$ cat src/rtl/priority_encoder_if.sv
// Request/result bundle for the lowest-index-wins priority encoder.
// Signals: in (request vector), out/none (combinational result),
// out_q/none_q (result registered one cycle).
interface priority_encoder_if #(
    parameter int N = 4
);
    localparam int OUT_W = (N > 1) ? $clog2(N) : 1;

    logic [N-1:0]     in;
    logic [OUT_W-1:0] out;
    logic             none;
    logic [OUT_W-1:0] out_q;
    logic             none_q;

    modport master (
        output in,
        input  out, none, out_q, none_q
    );

    modport slave (
        input  in,
        output out, none, out_q, none_q
    );
endinterface

$ cat src/rtl/priority_encoder.sv
// Lowest-index-wins priority encoder with a registered result copy.
// Ports: CLK, Reset (sync, active-high), bus (slave: in -> out/none, out_q/none_q).
module priority_encoder #(
    parameter int N = 4
) (
    input  logic              CLK,
    input  logic              Reset,
    priority_encoder_if.slave bus
);
    localparam int OUT_W = (N > 1) ? $clog2(N) : 1;

    logic [OUT_W-1:0] out_c;
    logic             none_c;

    // Scan from the top down so the lowest set bit is the last one written.
    always_comb begin
        out_c  = '0;
        none_c = 1'b1;
        for (int i = N - 1; i >= 0; i--) begin
            if (bus.in[i]) begin
                out_c  = OUT_W'(i);
                none_c = 1'b0;
            end
        end
    end

    assign bus.out  = out_c;
    assign bus.none = none_c;

    // Reset value encodes "no request".
    always_ff @(posedge CLK) begin
        if (Reset) begin
            bus.out_q  <= '0;
            bus.none_q <= 1'b1;
        end else begin
            bus.out_q  <= out_c;
            bus.none_q <= none_c;
        end
    end
endmodule

$ cat src/flat_wrapper.sv
// flat-port wrapper written by rule: the top's interface ports become plain ports
module priority_encoder_flat 
#(
    parameter int N = 4
)
  (CLK, Reset, bus_in, bus_out, bus_none, bus_out_q, bus_none_q);
  priority_encoder_if #(.N(N)) bus_i ();
  input  logic CLK;
  input  logic Reset;
  input wire logic [$bits(bus_i.in)-1:0] bus_in;
  output wire logic [$bits(bus_i.out)-1:0] bus_out;
  output wire logic [$bits(bus_i.none)-1:0] bus_none;
  output wire logic [$bits(bus_i.out_q)-1:0] bus_out_q;
  output wire logic [$bits(bus_i.none_q)-1:0] bus_none_q;
  assign bus_i.in = bus_in;
  assign bus_out = bus_i.out;
  assign bus_none = bus_i.none;
  assign bus_out_q = bus_i.out_q;
  assign bus_none_q = bus_i.none_q;
  priority_encoder #(.N(N)) u_core (.CLK(CLK), .Reset(Reset), .bus(bus_i));
endmodule
$ cat config.mk
export PLATFORM = asap7
export DESIGN_NAME = priority_encoder_flat
export DESIGN_NICKNAME = d
export VERILOG_FILES = /design/src/rtl/priority_encoder_if.sv /design/src/rtl/priority_encoder.sv /design/src/flat_wrapper.sv
export SDC_FILE = /design/constraint.sdc
export NUM_CORES = 1
export LEC_CHECK = 0
export CORE_AREA = 2 2 6.1 6.3
export CORNER = TC
export DETAILED_ROUTE_END_ITERATION = 16
export DIE_AREA = 0 0 8.1 8.3
export DONT_BUFFER_PORTS = 1
export GPL_TIMING_DRIVEN = 1
export PLACE_DENSITY = 0.3
export REMOVE_ABC_BUFFERS = 1
export SKIP_LAST_GASP = 1
export SLEW_MARGIN = 0
export SYNTH_ARGS = -nofsm -noshare
export SYNTH_HDL_FRONTEND = slang
export SYNTH_SLANG_ARGS = --single-unit
$ cat constraint.sdc
# times in ps, capacitances in fF
create_clock -name CLK -period 110 [get_ports CLK]
set_input_delay 11 -clock CLK [delete_from_list [all_inputs] [get_ports CLK]]
set_output_delay 11 -clock CLK [all_outputs]
set_load 0.5 [all_outputs]
# After elaboration in Yosys (flattened, before gate mapping)
# Cells that the tools add are included.
dict set report classes {
  mux 8
}
# cell n
set op_table {}
lappend op_table {{$mux W2} 4}
lappend op_table {{$mux W1} 4}
dict set report totals {
  regBits 3
  wordCells 10
  output_inout_bits 6
  in_bits 6
}

# Longest topological paths before layout
# Gate-level depths: netlist (run 1).
dict set report depth {
  depth_word 4
  mapped_depth 3
  mapped_depth_nobuf 3
}

# Worst setup path after synthesis (run 1)
# No wires, ideal clock.
dict set report synth_timing {
  path_type {input -> register}
  from {input bus_in[1]}
  to {register u_core.bus.none_q (netlist name)}
  t_arrival_ps 87.0
  cell_stages 3
  path_buffers 0
  required_time_ps 95.1
  path_slack_ps 8.0
  path_cell_list {OR4x2 INVx4 OR2x6}
}
dict set report synth_between {
  elab_chain_len 2
}
# item line_no
set synth_rtl {}
lappend synth_rtl {{from (decl)} flat_wrapper.sv:10} ;# input wire logic [$bits(bus_i.in)-1:0] bus_in;
lappend synth_rtl {{$mux W1 (2 in series)} priority_encoder.sv:20} ;# if (bus.in[i]) begin
lappend synth_rtl {{via bus_none} flat_wrapper.sv:12} ;# output wire logic [$bits(bus_i.none)-1:0] bus_none;
# The timed path passes the listed nets, and every way through them passes these cells.
# A chain may end at the register's enable or synchronous reset.

# Worst setup path after layout (run 1)
dict set report layout_timing {
  from {register u_core.bus.out_q[0] (netlist name)}
  to {output bus_out_q[0]}
}
# item line_no
set layout_rtl {}
lappend layout_rtl {{to (decl)} flat_wrapper.sv:13} ;# output wire logic [$bits(bus_i.out_q)-1:0] bus_out_q;
# No word-level cell between the ends.

==> impl_results.md, run 1 <==
* Final cell count without fillers at 57
* Clock share of power at 0.535
* RSZ-0062 raised after global routing: no
* Min-Delay Endpoint: u_core.bus.out_q[0]
* Syn Std Cell Area at 2.20 µm²
* CTS Buf Count at 3
* Endpoints failing setup at 0
* # DRC at 0
* Slowest stage cell on the critical path: DFFHQNx1
* Hold depth at 3
* Die area at 67.2 µm²
* Antenna-violating nets left at 0
* Chip height at 8.30 µm
* Endpoint class of the critical path: output port
* Hold Path Class: in2reg
* Clock buffer depth at 2
* CP startpoint kind: flip-flop
* Global route total overflow at 0
* Worst hold margin at 5.45 ps
* Critical Path AT at 92 ps
* Crit path cell chain: INVx1
* Top-Level Pins at 12
* Port Buffer Count at 0
* Clock sinks at 3
* Placer Congestion at 0.476
* Clock tree from TritonCTS: done
* Grt peak-use layer: M4
* Outcome: complete, no violations
* Sw frac at 0.220
* Yosys warns at 1
* Net Sw Power at 0.0217 mW
* Sequential fraction of the synthesis area at 0.397
* CP bufs+invs at 1
* Die X at 8.10 µm
* Global-route wire length before repair at 95 µm
* NumNets Final at 34
* FF+latch count, synth at 3
* Inserted Diodes at 0
* Path length in cells of the critical path at 1
* Yosys cell types at 8
* Pre-antenna DRT Iters at 1
* CTS H-Tree Depth at 1
* Final hold violation count at 0
* Commonest non-fill, non-tap cells in the layout: BUFx2 (10), INVx1 (5), DFFHQNx1 (3)
* Postcts setup bufs at 0
* Period utilisation layout at 0.935
* Routed wire per std cell at 1.11 µm
* P_int at 0.0767 mW
* Final Routed Wirelength at 63 µm
* Syn Inst Count at 17
* Relative slew slack at 0.914
* Req. time, crit path at 99 ps
* Most common cell after layout, fill and taps aside: BUFx2
* M4 Resource Use GR at 0.0228
* Hold Crit Start: bus_in[1]
* DRT iter0 DRCs at 0
* Least-Margin Pin Slew at 27.4 ps
* Flop pwr share at 0.349
* Synth-to-Final Area Change at 72.8%
* VDD IR max at 0.00340 V
* Dpl cell area at 3.08 µm²
* CTS clk-pin slew, worst paths at 9 ps
* Leakage at 2.56 nW
* Finished layout cell area at 3.81 µm²
* Synthesized area per cell at 0.130 µm²
* Delay-heaviest family, CP: flip-flops
* M3 GRT Util at 0.0214
* F_max at 9720 MHz
* M2 global-route usage at 0.0119
* Max cap viols at 0
* Comb pwr share at 0.115
* Root buffer cell: BUFx2
* Detailed Place HPWL at 50.5 µm
* Vias/cell at 3.21
* Via count at 183
* Crit Path Category: reg2out
* Layout cell share with drive strength beyond 1 at 0.519
* Pwr/cell area at 25800 nW/µm²
* GRT Overall Usage at 0.0140
* Vias in the first global route at 207
* Max stage delay on crit path at 47 ps
* Crit-path max FO at 1
* Largest net degree at the start of global routing at 5
* Core ar. at 16.2 µm²
* # rows at 15
* Placed cell count at 47
* Fin crit period at 103 ps
* Setup TNS at 0 ps
* Initial core utilization at 0.136
* Fin. max-slew vios at 0
-- state kept, by name (all words and copies together) (netlist names) --
name and cells:
u_core.bus.none_q 1, u_core.bus.out_q 2
-- per-layer routing --
layer / wire [µm] / part of all wire / vias to the layer above
M4: 15 / 0.24 / 12
M1: - / - / 71
M7: 0 / 0 / -
M6: 0 / 0 / 0
M2: 14 / 0.22 / 85
M3: 24 / 0.38 / 15
M5: 9 / 0.14 / 0
-- repair_timing --
action	CTS	global route
hold endpoints to repair	3	0
gates resized for setup	0	0
hold buffers	6	0
-- how the worst max path moves through the flow --
stage / slack, ps / from / end
6_report: 7 / u_core.bus.out_q[0] / bus_out_q[0]
5_1_grt: 2 / u_core.bus.out_q[1] / bus_out_q[1]
4_1_cts: 5 / u_core.bus.out_q[0] / bus_out_q[0]
3_5_place_dp: 5 / bus_in[1] / u_core.bus.none_q
3_3_place_gp: 5 / bus_in[1] / u_core.bus.none_q
2_1_floorplan: 8 / bus_in[1] / u_core.bus.none_q
-- Yosys cell counts --
cell / count / area share
NOR2x1: 2 / 0.079
INVx4: 1 / 0.040
DFFHQNx1: 3 / 0.40
OR4x2: 2 / 0.11
AOI21x1: 1 / 0.053
INVx1: 5 / 0.099
OR2x6: 1 / 0.079
NOR3x1: 2 / 0.15
-- metrics by stage --
stage | setup WS, ps | total power, mW | util
final | 7.14 | 0.0983 | 0.235
after global routing | 2.17 | 0.103 | 0.235
after CTS | 5.06 | 0.0999 | 0.235
after detailed placement | 5.07 | 0.0426 | 0.190
after global placement | 4.56 | 0.0427 | 0.190
after floorplan | 8.05 | 0.0418 | -
-- power groups by stage --
stage | Clock (mW) | Combinational (mW) | Sequential [mW]
5_1_grt | 0.0567 | 0.0120 | 0.0343
3_5_place_dp | 0 | 0.00765 | 0.0350
2_1_floorplan | 0 | 0.00682 | 0.0350
4_1_cts | 0.0539 | 0.0116 | 0.0343
6_report | 0.0526 | 0.0113 | 0.0344
3_3_place_gp | 0 | 0.00773 | 0.0350
-- area by class of cell --
type                       count  area (µm²)
inverter                       6       0.306
multi-input combinational      8        1.02
tap                           30       0.875
fill                          85        12.4
timing repair buffer           6       0.437
clock buffer                   4       0.292
sequential                     3       0.875
-- kinds of logic (layout without fill, tap and decap cells) --
group	Yosys count	count (layout)	share of synthesized area
AND/OR/NAND/NOR	7	7	0.411
buffers and inverters	6	16	0.139
flip-flops	3	3	0.397
AO/OA/AOI/OAI	1	1	0.0530
No activity file was read; power rests on OpenSTA's default activity.
==> run 2, diff against run 1 <==
--- a/config.mk
+++ b/config.mk
@@ -5,6 +5,7 @@
 export SDC_FILE = /design/constraint.sdc
 export NUM_CORES = 1
 export LEC_CHECK = 0
+export ABC_AREA = 1
 export CORE_AREA = 2 2 6.1 6.3
 export CORNER = TC
 export DETAILED_ROUTE_END_ITERATION = 16
==> impl_results.md, run 2 <==
* Outcome: complete, no violations
* Area contributors post-synth: DFFHQNx1 (41%), INVx1 (10%), AND2x2 (8.3%), NOR2x1 (8.3%), NOR3x1 (7.6%)
* Endpoints failing setup at 0
* Die area at 67.2 µm²
* Crit Path Category: reg2out
* CTS H-Tree Depth at 1
* # DRC at 0
* Synthesized area per cell at 0.117 µm²
* CP startpoint: u_core.bus.out_q[0]
* Placer Congestion at 0.475
* Yosys top cell by area: DFFHQNx1
* Syn Inst Count at 18
* Net Sw Power at 0.0223 mW
* Antenna-violating nets left at 0
* Count leader, synth: INVx1
* # rows at 15
* Layout cell share with drive strength beyond 1 at 0.552
* Sw frac at 0.225
* RSZ-0062 raised after global routing: no
* M3 GRT Util at 0.0167
* VDD IR max at 0.00343 V
* Largest net degree at the start of global routing at 5
* Dpl cell area at 2.99 µm²
* M2 global-route usage at 0.0160
* Post-cts resize count at 0
* Endpoint class of the critical path: output port
* Biggest registers after layout: u_core.bus.out_q: 2 flops, u_core.bus.none_q: 1 flops
* Global route total overflow at 0
* Clock share of power at 0.527
* Root buffer cell: BUFx2
* Clock buffer depth at 2
* Flop pwr share at 0.347
* CP bufs+invs at 1
* Port Buffer Count at 0
* Max stage delay on crit path at 47 ps
* Syn Std Cell Area at 2.11 µm²
* CTS clk-pin slew, worst paths at 9 ps
* P_int at 0.0768 mW
* Synth top area share at 0.414
* Final-layout fill cell count at 83
* Comb pwr share at 0.127
* F_max at 9760 MHz
* Synth-to-Final Area Change at 79.3%
* Reg with most FFs: u_core.bus.out_q
* Grt peak-use layer: M5
* Fin crit period at 102 ps
* Crit-path max FO at 1
* Via count at 163
* Inserted Diodes at 0
* Sequential fraction of the synthesis area at 0.414
* Clock tree from TritonCTS: done
* Vias in the first global route at 203
* Delay-heaviest family, CP: flip-flops
* Core ar. at 16.2 µm²
* Slowest stage cell on the critical path: DFFHQNx1
* Final Routed Wirelength at 55 µm
* Relative slew slack at 0.914
* Main synth FF type: DFFHQNx1
* Routed wire per std cell at 0.932 µm
* Detailed Place HPWL at 51.2 µm
* Pwr/cell area at 26200 nW/µm²
* Global-route wire length before repair at 88 µm
* Fin. max-slew vios at 0
* Most common cell after layout, fill and taps aside: BUFx2
* Setup TNS at 0 ps
* FF+latch count, synth at 3
* Pre-antenna DRT Iters at 1
* Yosys cell types at 10
* Top cells by count, synth: INVx1 (5), DFFHQNx1 (3), AND2x2 (2), NOR2x1 (2)
* Top-Level Pins at 12
* Final hold violation count at 0
* Hold depth at 3
* Leakage at 2.45 nW
* Yosys warns at 1
* CP startpoint kind: flip-flop
* Vias/cell at 2.76
* M4 WL post-DR at 12 µm
* Min-Delay Endpoint: u_core.bus.out_q[0]
* Crit path cell chain: INVx1
* Routed length on M2 at 17 µm
* Initial core utilization at 0.131
* CTS Buf Count at 3
* Finished layout cell area at 3.79 µm²
* Die X at 8.10 µm
* Commonest non-fill, non-tap cells in the layout: BUFx2 (11), INVx1 (5), DFFHQNx1 (3)
* DRT iter0 DRCs at 0
* Chip height at 8.30 µm
* Period utilisation layout at 0.932
* Critical Path AT at 91 ps
* M4 Resource Use GR at 0.0114
* Hold Path Class: in2reg
* Req. time, crit path at 99 ps
* NumNets Final at 36
* Ys async rst share at 0
* Wire length on M3 at 19 µm
* Max cap viols at 0
* GRT Overall Usage at 0.0118
* Clock sinks at 3
* Largest register FFs at 2
* Least-Margin Pin Slew at 27.6 ps
* Hold Crit Start: bus_in[1]
## run 2: layout make-up
class,count,area (µm²),area share
clock buffers,4,0.292,0.0769
well taps,30,0.875,0.231
repair buffers,7,0.510,0.135
inverters,6,0.277,0.0731
multi-input cells,9,0.962,0.254
flip-flops and latches,3,0.875,0.231
## run 2: logic make-up after synthesis
logic type,count (synthesis),synth area share
DFF,3,0.414
AOI/OAI and AO/OA,2,0.0966
and+or+nand+nor,7,0.359
buffers and inverters,6,0.131
## run 2: power groups by stage
stage,sequential [mW],combinational [mW],clock (mW)
3_3_place_gp,0.0350,0.00787,0
3_5_place_dp,0.0350,0.00795,0
5_1_grt,0.0345,0.0137,0.0538
4_1_cts,0.0344,0.0131,0.0532
2_1_floorplan,0.0350,0.00683,0
6_report,0.0344,0.0125,0.0522
## run 2: stage by stage
stage	util	hold WS, ps	cells	worst slack, ps	power (mW)
after floorplan	-	10.4	18	36.1	0.0418
after global placement	0.185	12.0	48	33.3	0.0429
after detailed placement	0.185	12.2	48	31.9	0.0430
after CTS	0.234	0.598	59	4.88	0.101
after global routing	0.234	1.59	59	2.05	0.102
final	0.234	0.343	59	7.51	0.0991
## run 2: how the worst max path moves through the flow
stage,cells after the start,endpoint,slack [ps]
global route,1,bus_out_q[0],2
global placement,2,u_core.bus.out_q[1],33
floorplan,2,u_core.bus.out_q[1],36
detailed placement,2,u_core.bus.out_q[1],32
CTS,1,bus_out_q[0],5
finish,1,bus_out_q[0],8
## run 2: metal layers
layer	vias to the layer above	part of all wire
M3	15	0.35
M5	0	0.11
M1	73	-
M7	-	0
M4	7	0.22
M2	68	0.31
M6	0	0
## run 2: repair_timing
action                    in CTS  in global routing
hold endpoints to repair       3                  0
setup buffers                  0                  0
hold buffers                   7                  0
==> run 3, diff against run 2 <==
--- a/config.mk
+++ b/config.mk
@@ -13,6 +13,7 @@
 export DONT_BUFFER_PORTS = 1
 export GPL_TIMING_DRIVEN = 1
 export PLACE_DENSITY = 0.3
+export RECOVER_POWER = 50
 export REMOVE_ABC_BUFFERS = 1
 export SKIP_LAST_GASP = 1
 export SLEW_MARGIN = 0
==> constraint.sdc (replaced) <==
# times in ps, capacitances in fF
create_clock -name CLK -period 110 [get_ports CLK]
set_input_delay 5.5 -clock CLK [delete_from_list [all_inputs] [get_ports CLK]]
set_output_delay 5.5 -clock CLK [all_outputs]
set_load 0.5 [all_outputs]
==> impl_results.md, run 3 (synthesized netlist as in run 2, its figures left out) <==
* Final-layout fill cell count at 85
* F_max at 10300 MHz
* Inserted Diodes at 0
* Finished Core Util at 0.243
* Largest net degree at the start of global routing at 5
* Root buffer cell: BUFx2
* Crit path cell chain: INVx1
* Slowest stage cell on the critical path: DFFHQNx1
* Initial core utilization at 0.131
* Routed wire per std cell at 0.934 µm
* Commonest non-fill, non-tap cells in the layout: BUFx2 (13), INVx1 (5), DFFHQNx1 (3)
* Crit-path max FO at 1
* Top-Level Pins at 12
* # DRC at 0
* Postcts setup bufs at 0
* Placed cell count at 48
* Max cap viols at 0
* Design Power at 0.101 mW
* Most common cell after layout, fill and taps aside: BUFx2
* Crit Path Category: reg2out
* Setup TNS at 0 ps
* CTS Buf Count at 3
* Max stage delay on crit path at 47 ps
* Endpoints failing setup at 0
* Vias in the first global route at 211
* Dpl cell area at 2.99 µm²
* RSZ-0062 raised after global routing: no
* CP bufs+invs at 1
* Reg with most FFs: u_core.bus.out_q
* Largest register FFs at 2
* Port Buffer Count at 0
* Req. time, crit path at 105 ps
* DRT iter0 DRCs at 0
* Antenna-violating nets left at 0
* GRT Overall Usage at 0.0119
* Final hold violation count at 0
* CP startpoint kind: flip-flop
* Vias/cell at 2.77
* Fin crit period at 97.0 ps
* Outcome: complete, no violations
* Final Routed Wirelength at 57 µm
* Finished layout cell area at 3.94 µm²
* Hold Path Class: in2reg
* Placer Congestion at 0.475
* Clock sinks at 3
* Chip height at 8.30 µm
* Period utilisation layout at 0.882
* Pwr/cell area at 25600 nW/µm²
* Biggest registers after layout: u_core.bus.out_q: 2 flops, u_core.bus.none_q: 1 flops
* Relative slew slack at 0.916
* # rows at 15
* Die area at 67.2 µm²
* Layout cell share with drive strength beyond 1 at 0.581
* Endpoint class of the critical path: output port
* NumNets Final at 38
* Detailed Place HPWL at 51.2 µm
* Fin. max-slew vios at 0
* Clock buffer depth at 2
* VDD IR max at 0.00347 V
* CTS H-Tree Depth at 1
* CTS clk-pin slew, worst paths at 9 ps
* Global-route wire length before repair at 89 µm
* Pre-antenna DRT Iters at 1
* Core ar. at 16.2 µm²
* Clock tree from TritonCTS: done
* Synth-to-Final Area Change at 86.2%
* Final cell count without fillers at 61
* Leakage at 2.59 nW
* Post-cts resize count at 0
* Global route total overflow at 0
* Die X at 8.10 µm
* Least-Margin Pin Slew at 27.0 ps
* Critical Path AT at 91 ps
* Via count at 169
* Delay-heaviest family, CP: flip-flops
## run 3: final cells by class
class / count / area, µm² / area share
clock buffers: 4 / 0.292 / 0.0741
inverters: 6 / 0.277 / 0.0704
multi-input cells: 9 / 0.962 / 0.244
flip-flops and latches: 3 / 0.875 / 0.222
well taps: 30 / 0.875 / 0.222
repair buffers: 9 / 0.656 / 0.167
## run 3: what timing repair did
item                                   in CTS  in global routing
setup endpoints to repair                   0                  0
endpoints found under the hold margin       3                  0
hold buffers                                9                  0
## run 3: path summary, 6_finish.rpt
kind | start | endpoint | slack [ps] | depth (start not counted)
worst max-delay path | u_core.bus.out_q[0] | bus_out_q[0] | 13 | 1
worst min-delay path | bus_in[3] | u_core.bus.none_q | 5 | 3
## run 3: routing by layer
metal	track usage	vias up	wire length [µm]
M7	0	-	0
M3	0.0176	15	21
M1	-	77	-
M6	0	0	0
M5	0.0168	0	6
M2	0.0155	70	17
M4	0.0114	7	12
## run 3: power breakdown
group          internal [mW]  switching (mW)  leakage [nW]
sequential            0.0339        0.000423         0.678
combinational        0.00770         0.00636          1.64
clock                 0.0362          0.0160         0.273
## run 3: metrics by stage
step | hold WS (ps) | setup WS (ps)
2_1_floorplan | 4.87 | 41.6
3_3_place_gp | 6.48 | 38.8
3_5_place_dp | 6.66 | 37.4
4_1_cts | 4.75 | 10.4
5_1_grt | 5.48 | 7.55
6_report | 4.82 | 13.0
